[config.mk]
export PLATFORM = asap7
export DESIGN_NAME = uart_tx_frame
export DESIGN_NICKNAME = d
export VERILOG_FILES = /design/src/rtl/uart_pkg.sv /design/src/rtl/uart_baud_tick.sv /design/src/rtl/uart_tx_frame.sv
export SDC_FILE = /design/constraint.sdc
export NUM_CORES = 1
export LEC_CHECK = 0
export BUFFER_PORTS_ARGS = -buffer_cell BUFx2_ASAP7_75t_R
export CAP_MARGIN = 5
export CORE_MARGIN = 2
export CORE_UTILIZATION = 57
export CORNER = WC
export DETAILED_ROUTE_END_ITERATION = 12
export GPL_ROUTABILITY_DRIVEN = 0
export PLACE_DENSITY = 0.79
export SYNTH_ARGS = -nofsm -noshare
export SYNTH_HDL_FRONTEND = slang
export SYNTH_SLANG_ARGS = --single-unit
[constraint.sdc]
# times in ps, capacitances in fF
create_clock -name clk2 -period 1030 [get_ports clk2]
set_clock_uncertainty 15 [all_clocks]
set_input_delay 206 -clock clk2 [delete_from_list [all_inputs] [get_ports clk2]]
set_output_delay 206 -clock clk2 [all_outputs]
set_load 5 [all_outputs]
[src/rtl/uart_pkg.sv]
// Shared UART definitions: parity modes, state encoding and frame-length helper.
package uart_pkg;

  localparam int PARITY_NONE = 0;
  localparam int PARITY_EVEN = 1;
  localparam int PARITY_ODD  = 2;

  localparam logic [2:0] ST_IDLE   = 3'd0;
  localparam logic [2:0] ST_START  = 3'd1;
  localparam logic [2:0] ST_DATA   = 3'd2;
  localparam logic [2:0] ST_PARITY = 3'd3;
  localparam logic [2:0] ST_STOP   = 3'd4;

  typedef enum logic [2:0] {
    IDLE   = ST_IDLE,
    START  = ST_START,
    DATA   = ST_DATA,
    PARITY = ST_PARITY,
    STOP   = ST_STOP
  } uart_state_t;

  // Whole-frame duration in clk2 cycles, start bit through last stop bit.
  function automatic int frame_len(input int data_bits, input int clks_per_bit,
                                   input int parity_mode, input int stop_bits);
    return (1 + data_bits + ((parity_mode != PARITY_NONE) ? 1 : 0) + stop_bits)
           * clks_per_bit;
  endfunction

endpackage

[src/rtl/uart_baud_tick.sv]
// Bit-period timer: counts 0..CLKS_PER_BIT-1 and flags the last cycle of each bit.
module uart_baud_tick
  import uart_pkg::*;
#(
  parameter int CLKS_PER_BIT = 16
) (
  input  logic clk2,
  input  logic reset,
  input  logic clear,
  output logic bit_end
);

  localparam int CW = (CLKS_PER_BIT > 1) ? $clog2(CLKS_PER_BIT) : 1;

  logic [CW-1:0] tick_cnt;

  assign bit_end = (tick_cnt == CW'(CLKS_PER_BIT - 1));

  // NOTE: sequential state is always written with non-blocking assignments so
  // every flop samples the pre-edge value of its neighbours.
  always_ff @(posedge clk2) begin
    if (reset || clear || bit_end) tick_cnt <= '0;
    else                           tick_cnt <= tick_cnt + CW'(1);
  end

endmodule

[src/rtl/uart_tx_frame.sv]
// Parametrised UART transmitter: start, DATA_BITS LSB first, optional parity, 1-2 stops.
// Optional line-break support is compiled in with `define UART_TX_BREAK_EN.
module uart_tx_frame
  import uart_pkg::*;
#(
  parameter int DATA_BITS    = 8,
  parameter int CLKS_PER_BIT = 16,
  parameter int PARITY_MODE  = PARITY_NONE,
  parameter int STOP_BITS    = 1
) (
  input  logic                 clk2,
  input  logic                 reset,
  input  logic                 tx_valid,
  input  logic [DATA_BITS-1:0] tx_data,
  output logic                 tx_ready,
  output logic                 TXdataOut,
  output logic                 tx_busy
`ifdef UART_TX_BREAK_EN
  ,
  input  logic                 break_req
`endif
);

  localparam int BIT_W = $clog2(DATA_BITS);

  uart_state_t          state, state_nxt;
  logic [DATA_BITS-1:0] shreg, shreg_nxt;
  logic [BIT_W-1:0]     bit_cnt, bit_cnt_nxt;
  logic                 par, par_nxt;
  logic                 line, line_nxt;
  logic                 ready_en;
  logic                 bit_end;
  logic                 last_stop;
  logic                 transfer;
  logic                 break_now;
  logic                 brk;

  uart_baud_tick #(.CLKS_PER_BIT(CLKS_PER_BIT)) u_tick (
    .clk2   (clk2),
    .reset  (reset),
    .clear  (transfer || (state == IDLE)),
    .bit_end(bit_end)
  );

`ifdef UART_TX_BREAK_EN
  assign break_now = break_req;

  // Break only takes the line once the frame has fully drained.
  always_ff @(posedge clk2) begin
    if (reset) brk <= 1'b0;
    else       brk <= break_now && ((state == IDLE) || last_stop);
  end
`else
  assign break_now = 1'b0;
  assign brk       = 1'b0;
`endif

  assign last_stop = (state == STOP) && bit_end && (bit_cnt == BIT_W'(STOP_BITS - 1));
  assign tx_ready  = ready_en && !brk && !break_now && ((state == IDLE) || last_stop);
  assign transfer  = tx_valid && tx_ready;
  assign tx_busy   = (state != IDLE);
  assign TXdataOut = line;

  // NOTE: every always_comb output gets a default first, so no path can leave
  // it unassigned and infer a latch.
  always_comb begin
    state_nxt   = state;
    shreg_nxt   = shreg;
    bit_cnt_nxt = bit_cnt;
    par_nxt     = par;
    line_nxt    = line;

    case (state)
      IDLE: line_nxt = !break_now;
      START: begin
        if (bit_end) begin
          state_nxt   = DATA;
          line_nxt    = shreg[0];
          shreg_nxt   = shreg >> 1;
          bit_cnt_nxt = '0;
        end
      end
      DATA: begin
        if (bit_end) begin
          if (bit_cnt == BIT_W'(DATA_BITS - 1)) begin
            bit_cnt_nxt = '0;
            if (PARITY_MODE != PARITY_NONE) begin
              state_nxt = PARITY;
              line_nxt  = par;
            end else begin
              state_nxt = STOP;
              line_nxt  = 1'b1;
            end
          end else begin
            bit_cnt_nxt = bit_cnt + BIT_W'(1);
            line_nxt    = shreg[0];
            shreg_nxt   = shreg >> 1;
          end
        end
      end
      PARITY: begin
        if (bit_end) begin
          state_nxt   = STOP;
          line_nxt    = 1'b1;
          bit_cnt_nxt = '0;
        end
      end
      STOP: begin
        if (last_stop) begin
          state_nxt = IDLE;
          line_nxt  = !break_now;
        end else if (bit_end) begin
          bit_cnt_nxt = bit_cnt + BIT_W'(1);
        end
      end
      default: state_nxt = IDLE;
    endcase

    // A transfer overrides IDLE or the final stop cycle: start bit appears next cycle.
    if (transfer) begin
      state_nxt   = START;
      line_nxt    = 1'b0;
      shreg_nxt   = tx_data;
      bit_cnt_nxt = '0;
      par_nxt     = (PARITY_MODE == PARITY_ODD) ? ~^tx_data : ^tx_data;
    end
  end

  always_ff @(posedge clk2) begin
    if (reset) begin
      state    <= IDLE;
      shreg    <= '0;
      bit_cnt  <= '0;
      par      <= 1'b0;
      line     <= 1'b1;
      ready_en <= 1'b0;
    end else begin
      state    <= state_nxt;
      shreg    <= shreg_nxt;
      bit_cnt  <= bit_cnt_nxt;
      par      <= par_nxt;
      line     <= line_nxt;
      ready_en <= 1'b1;
    end
  end

endmodule

==> metrics.cfg, run 1 <==
[yosys]
post_synth_inst_count=144
synth-adder-area-share_pct=0
synth_cell_types=31
synth_area_leaders=DFFHQNx1_ASAP7_75t_R 33%, AND3x1_ASAP7_75t_R 6.9%, AO21x1_ASAP7_75t_R 5.9%
ys_seq_elements=20
ys.warnings.count=1
netlist.area_leader.share_pct=32.8
post_synth_and_or_nand_nor_area_fraction_pct=24.1
total_nets_after_synthesis=155
combinational_family_with_the_most_area_after_synthesis=compound AO/OA/AOI/OAI gates
netlist.top_cell.by_area=DFFHQNx1_ASAP7_75t_R
synth-compound-area-share_pct=28.4
syn-mean-instance-area_um2=0.124
synthesis.area_um2=17.8
ys_seq_area_share_pct=32.8
synth.top_cells.by_count=20 x DFFHQNx1_ASAP7_75t_R, 20 x INVx1_ASAP7_75t_R, 14 x AND3x1_ASAP7_75t_R
synthArstFlopShare_pct=0
synth-main-ff-cell=DFFHQNx1_ASAP7_75t_R
xor_xnor_cell_area_share_of_the_yosys_netlist_pct=1.80

[placed_design]
place.detailed.hpwl_um=226
placedCellCount=185
io_buffer_count=13
placedInstanceArea_um2=18.5

[cts]
post_cts.repair.setup_buffers=0
postCtsResizedCells=0
tritoncts.num_buffers=3
cts_hold_buffers=0
cts_tree=built
htree_num_levels=1
numClockSinks=20
clk_pin_slew_ps=49
clock_latency_ps=67
clock_tree.root_cell=BUFx2_ASAP7_75t_R
cts_max_path_buffers=2

[power]
power_switching_share_pct=27.4
power.ir.vdd_worst_mv=1.19
share_seq_of_total_power_pct=56.0
p_leak_uw=0.212
switching_power_uw=9.90
internal_power_uw=26.0
totalPowerFinal_uw=36.1
power_density_nw_per_um2=1920
power.share.combinational_pct=23.4
clockPowerShare_pct=20.6

[floorplan]
vert_die_dim_um=9.59
dieArea_um2=91.9
floorplan.core_area_um2=29.7
pin_count=14
initial_core_utilization_pct=59.8
die_width_um=9.59
num_rows=20

[detailed_routing]
routed.top_layer=M5
avgViaCountPerCell=6.40
routed-via-count=1203
first_iter_violations=11
m4WireLength_um=29
detail_route.wirelength.m2_um=110
remaining_antenna_violation_count=0
detailedRoute.firstPassIterationCount=3
wirelength_um=289
drc=0
route.detailed.wl_per_inst_um=1.54
wl_m3_um=137

[sta]
setup_viol=0
slew-limit-headroom_pct=57.9
unrepaired_setup_endpoints_after_global_routing=false
timing_worst_slew_pin_value_ps=135
finalMaxSlewViolations=0
finalWorstPathRequiredPeriod_ps=687
max_freq_ghz=1.46
period_share_pct=66.7
fin_setup_tns_ps=0
timing.final.hold_violations=0

[grt]
grt_usage_pct=3.98
grt_pass1_wl_um=484
first_global_vias=1112
gr-total-overflow=0
grt_start_max_net_pins=15

[setup_path]
data_arrival_time_of_the_critical_path_ps=466
cp_data_required_time_ps=809
critical_path.cell_chain=OR4x1, OAI21x1, AND4x1, BUFx2
setup.worst_path.start_class=register
crit_path_top_delay_cell=DFFHQNx1_ASAP7_75t_R
timing.critical_path.to_type=primary output
path_delay_family=simple AND/OR/NAND/NOR gates
slowest_delay_ps=111
largest_fanout_on_the_critical_path=11
critical_path_buf_inv_count=1
r2r_setup_slack_ps=542
worst-setup-path-type=register to primary output

[layout]
post_layout_nonfiller_instances=188
num_antenna_cells=0
area_growth_syn_to_layout_pct=5.49
layout.nets=161
drive_gt1_share_pct=27.7
postLayoutCellArea_um2=18.8

[status]
outcome=completed

[hold_path]
classification_of_the_worst_slack_hold_path=register to register

[flow_run]
drv.max_cap_violation_count=0

[worst reg2reg max path, delay by kind of cell, from the launching register on]
| kind | cells | stage delay [ps] |
|---|---|---|
| simple gates | 3 | 248 |
| compound gates | 2 | 93 |
| flops | 1 | 111 |
[per-stage QoR]
| step | setup slack, ps | hold slack, ps | util, % |
|---|---|---|---|
| global placement | 430 | 61.8 | 62.4 |
| finish | 343 | 63.5 | 63.1 |
| CTS | 344 | 64.2 | 63.1 |
| global route | 326 | 64.9 | 63.1 |
| detailed placement | 428 | 64.5 | 62.4 |
| floorplan | 460 | 60.0 | - |
[kinds of logic after synthesis]
kind of cell	after synthesis
compound gates	44
flops	20
buf+inv	33
simple gates	45
xor+xnor	2
[layout by cell type (no fill, tap or decap)]
| cell type | instances |
|---|---|
| AOI211x1_ASAP7_75t_R | 6 |
| OA211x2_ASAP7_75t_R | 3 |
| BUFx2_ASAP7_75t_R | 16 |
| NAND2x1_ASAP7_75t_R | 4 |
| INVx1_ASAP7_75t_R | 20 |
| AND2x2_ASAP7_75t_R | 5 |
| NAND3x1_ASAP7_75t_R | 1 |
| INVx2_ASAP7_75t_R | 1 |
| OR4x2_ASAP7_75t_R | 1 |
| AND3x1_ASAP7_75t_R | 14 |
| OAI22x1_ASAP7_75t_R | 1 |
| AND4x1_ASAP7_75t_R | 2 |
| NOR3x1_ASAP7_75t_R | 1 |
| AO21x1_ASAP7_75t_R | 12 |
| OAI21x1_ASAP7_75t_R | 6 |
| NOR2x1_ASAP7_75t_R | 3 |
| XOR2x2_ASAP7_75t_R | 2 |
| AOI21x1_ASAP7_75t_R | 4 |
| OR3x1_ASAP7_75t_R | 6 |
| DFFHQNx1_ASAP7_75t_R | 20 |
| OA22x2_ASAP7_75t_R | 1 |
| AO32x1_ASAP7_75t_R | 2 |
| NOR2x2_ASAP7_75t_R | 1 |
| OR2x2_ASAP7_75t_R | 2 |
| OR4x1_ASAP7_75t_R | 4 |
| OR5x1_ASAP7_75t_R | 1 |
| OA21x2_ASAP7_75t_R | 9 |
[final cells by class]
| cell class | instances | area, um^2 |
|---|---|---|
| multi-input combinational | 91 | 9.67 |
| timing repair buffer | 13 | 0.948 |
| clock buffer | 3 | 0.219 |
| tap | 40 | 1.17 |
| inverter | 21 | 0.933 |
| sequential | 20 | 5.83 |
| fill | 169 | 11.0 |
[registers in the layout, indices dropped and copies added, names as in the netlist]
signal           flops
TXdataOut            1
state                3
shreg                8
u_tick.tick_cnt      4
ready_en             1
bit_cnt              3
[worst paths after layout]
check	start	cells after the start	end
max	u_tick.tick_cnt[0]	4	tx_ready
max reg2reg	u_tick.tick_cnt[0]	5	shreg[7]
min reg2reg	u_tick.tick_cnt[3]	1	u_tick.tick_cnt[3]
min	u_tick.tick_cnt[3]	1	u_tick.tick_cnt[3]
[power groups by stage]
stage	sequential (uW)	clock (uW)	combinational, uW
2_1_floorplan	20.7	0	8.00
3_3_place_gp	20.9	0	8.40
3_5_place_dp	21.0	0	8.46
4_1_cts	20.2	7.56	8.50
5_1_grt	20.3	8.05	8.88
6_report	20.2	7.44	8.43
[routing by layer]
layer  global-route usage [%]  up-vias
M1                          -      505
M2                       8.61      628
M3                       7.37       56
M4                       2.21       14
M5                       1.32        0
M6                          0        0
M7                          0        -
Note: power is estimated with default switching activity, not from simulation.
==> run 2, diff against run 1 <==
- clock period: 1030 -> 710 ps (I/O delays scaled with it)
==> metrics.cfg, run 2 (synthesis results as in run 1) <==
[status]
outcome=completed  ; unchanged

[grt]
grt_start_max_net_pins=15  ; unchanged
grt_usage_pct=4.23  ; was 3.98%
first_global_vias=1147  ; was 1112
gr-total-overflow=0  ; unchanged
grt_pass1_wl_um=519  ; was 484 um

[sta]
timing.final.hold_violations=0  ; unchanged
finalWorstPathRequiredPeriod_ps=630
slew-limit-headroom_pct=59.3  ; was 57.9%
period_share_pct=88.7
timing_worst_slew_pin_value_ps=130  ; was 135 ps
unrepaired_setup_endpoints_after_global_routing=false  ; unchanged
fin_setup_tns_ps=0  ; unchanged
setup_viol=0  ; unchanged
max_freq_ghz=1.59
timing.hold.ws_ps=65.3  ; was 63.5 ps
finalMaxSlewViolations=0  ; unchanged

[detailed_routing]
detail_route.wirelength.m2_um=114  ; was 110 um
wl_m3_um=138  ; was 137 um
wirelength_um=295  ; was 289 um
remaining_antenna_violation_count=0  ; unchanged
first_iter_violations=29  ; was 11
route.detailed.wl_per_inst_um=1.56  ; was 1.54 um
drc=0  ; unchanged
routed-via-count=1224  ; was 1203
m4WireLength_um=27  ; was 29 um
avgViaCountPerCell=6.48  ; was 6.40
detailedRoute.firstPassIterationCount=3  ; unchanged

[layout]
layout.nets=161  ; unchanged
area_growth_syn_to_layout_pct=6.15  ; was 5.49%
largest_reg_flops=8  ; unchanged
top_register=shreg  ; unchanged
layout.area.seq_um2=5.83  ; unchanged
reg_top3=shreg: 8 flops, u_tick.tick_cnt: 4 flops  ; unchanged
num_antenna_cells=0  ; unchanged
filler_instances=166  ; was 169
drive_gt1_share_pct=28.2  ; was 27.7%
multi_input_logic_area_um2=9.67  ; unchanged
postLayoutCellArea_um2=18.9  ; was 18.8 um^2
most-common-layout-cells=20 x DFFHQNx1_ASAP7_75t_R, 20 x INVx1_ASAP7_75t_R, 16 x BUFx2_ASAP7_75t_R  ; unchanged

[cts]
post_cts.repair.setup_buffers=0  ; unchanged
tritoncts.num_buffers=3  ; unchanged
numClockSinks=20  ; unchanged
clock_latency_ps=68  ; was 67 ps
htree_num_levels=1  ; unchanged
clk_pin_slew_ps=53  ; was 49 ps
cts_hold_buffers=0  ; unchanged
cts_max_path_buffers=2  ; unchanged
clock_tree.root_cell=BUFx2_ASAP7_75t_R  ; unchanged
cts_tree=built  ; unchanged
postCtsResizedCells=0  ; unchanged

[setup_path]
worst-setup-path-type=register to primary output  ; unchanged
slowest_delay_ps=112  ; was 111 ps
crit_path_top_delay_cell=DFFHQNx1_ASAP7_75t_R  ; unchanged
path_delay_family=simple AND/OR/NAND/NOR gates  ; unchanged
largest_fanout_on_the_critical_path=11  ; unchanged
setup.worst_path.start_class=register  ; unchanged
cp_data_required_time_ps=553  ; was 809 ps
critical_path_buf_inv_count=1  ; unchanged
timing.critical_path.to_type=primary output  ; unchanged
data_arrival_time_of_the_critical_path_ps=473  ; was 466 ps
critical_path.cell_chain=OR4x1, OAI21x1, AND4x1, BUFx2  ; unchanged

[floorplan]
dieArea_um2=91.9  ; unchanged
vert_die_dim_um=9.59  ; unchanged
pin_count=14  ; unchanged
initial_core_utilization_pct=59.8  ; unchanged
die_width_um=9.59  ; unchanged
num_rows=20  ; unchanged
floorplan.core_area_um2=29.7  ; unchanged

[flow_run]
drv.max_cap_violation_count=0  ; unchanged

[power]
p_leak_uw=0.214  ; was 0.212 uW
power_density_nw_per_um2=2900  ; was 1920 nW/um^2
share_seq_of_total_power_pct=53.4  ; was 56.0%
power.ir.vdd_worst_mv=1.76  ; was 1.19 mV
power.share.combinational_pct=22.3  ; was 23.4%
power_switching_share_pct=27.3  ; was 27.4%
clockPowerShare_pct=24.3  ; was 20.6%
switching_power_uw=15.0  ; was 9.90 uW
totalPowerFinal_uw=54.8  ; was 36.1 uW
internal_power_uw=39.6  ; was 26.0 uW

[hold_path]
classification_of_the_worst_slack_hold_path=register to register  ; unchanged

[placed_design]
place.detailed.hpwl_um=229  ; was 226 um
io_buffer_count=13  ; unchanged
placedInstanceArea_um2=18.5  ; unchanged

[run 2: changes by cell type in the layout (fill, tap and decap cells not counted)]
cell and change:
BUFx4f_ASAP7_75t_R +1
[run 2: layout make-up]
type | count | area share (%)
Multi-Input combinational cell | 91 | 51.2
Sequential cell | 20 | 30.9
Tap cell | 40 | 6.18
Timing Repair Buffer | 13 | 5.02
Inverter | 21 | 4.94
Clock buffer | 4 | 1.78
[run 2: power groups by stage]
stage                     combinational [uW]  clock (uW)  sequential [uW]
after floorplan                         11.5           0             30.0
after global placement                  12.1           0             30.4
after detailed placement                12.2           0             30.4
after CTS                               12.3        13.5             29.3
after global routing                    12.8        14.3             29.4
final                                   12.2        13.3             29.3
[run 2: per-layer routing]
layer	part of all wire [%]	GRT usage, %	up-vias
M6	0	0	0
M5	5.1	1.69	0
M4	9.2	1.85	14
M1	-	-	506
M7	0	0	-
M3	47	7.54	48
M2	39	9.66	656
[run 2: final timing paths]
check	start	end	slack, ps	cells after the start
max reg2reg	u_tick.tick_cnt[0]	shreg[7]	218	5
max	u_tick.tick_cnt[0]	tx_ready	80	4
min reg2reg	u_tick.tick_cnt[3]	u_tick.tick_cnt[3]	65	1
min	u_tick.tick_cnt[3]	u_tick.tick_cnt[3]	65	1
[run 2: per-stage QoR]
stage | setup slack, ps | util [%] | cells
after floorplan | 204 | - | 144
after global placement | 175 | 62.4 | 185
after detailed placement | 169 | 62.4 | 185
after CTS | 82.5 | 63.5 | 189
after global routing | 63.8 | 63.5 | 189
final | 80.3 | 63.5 | 189
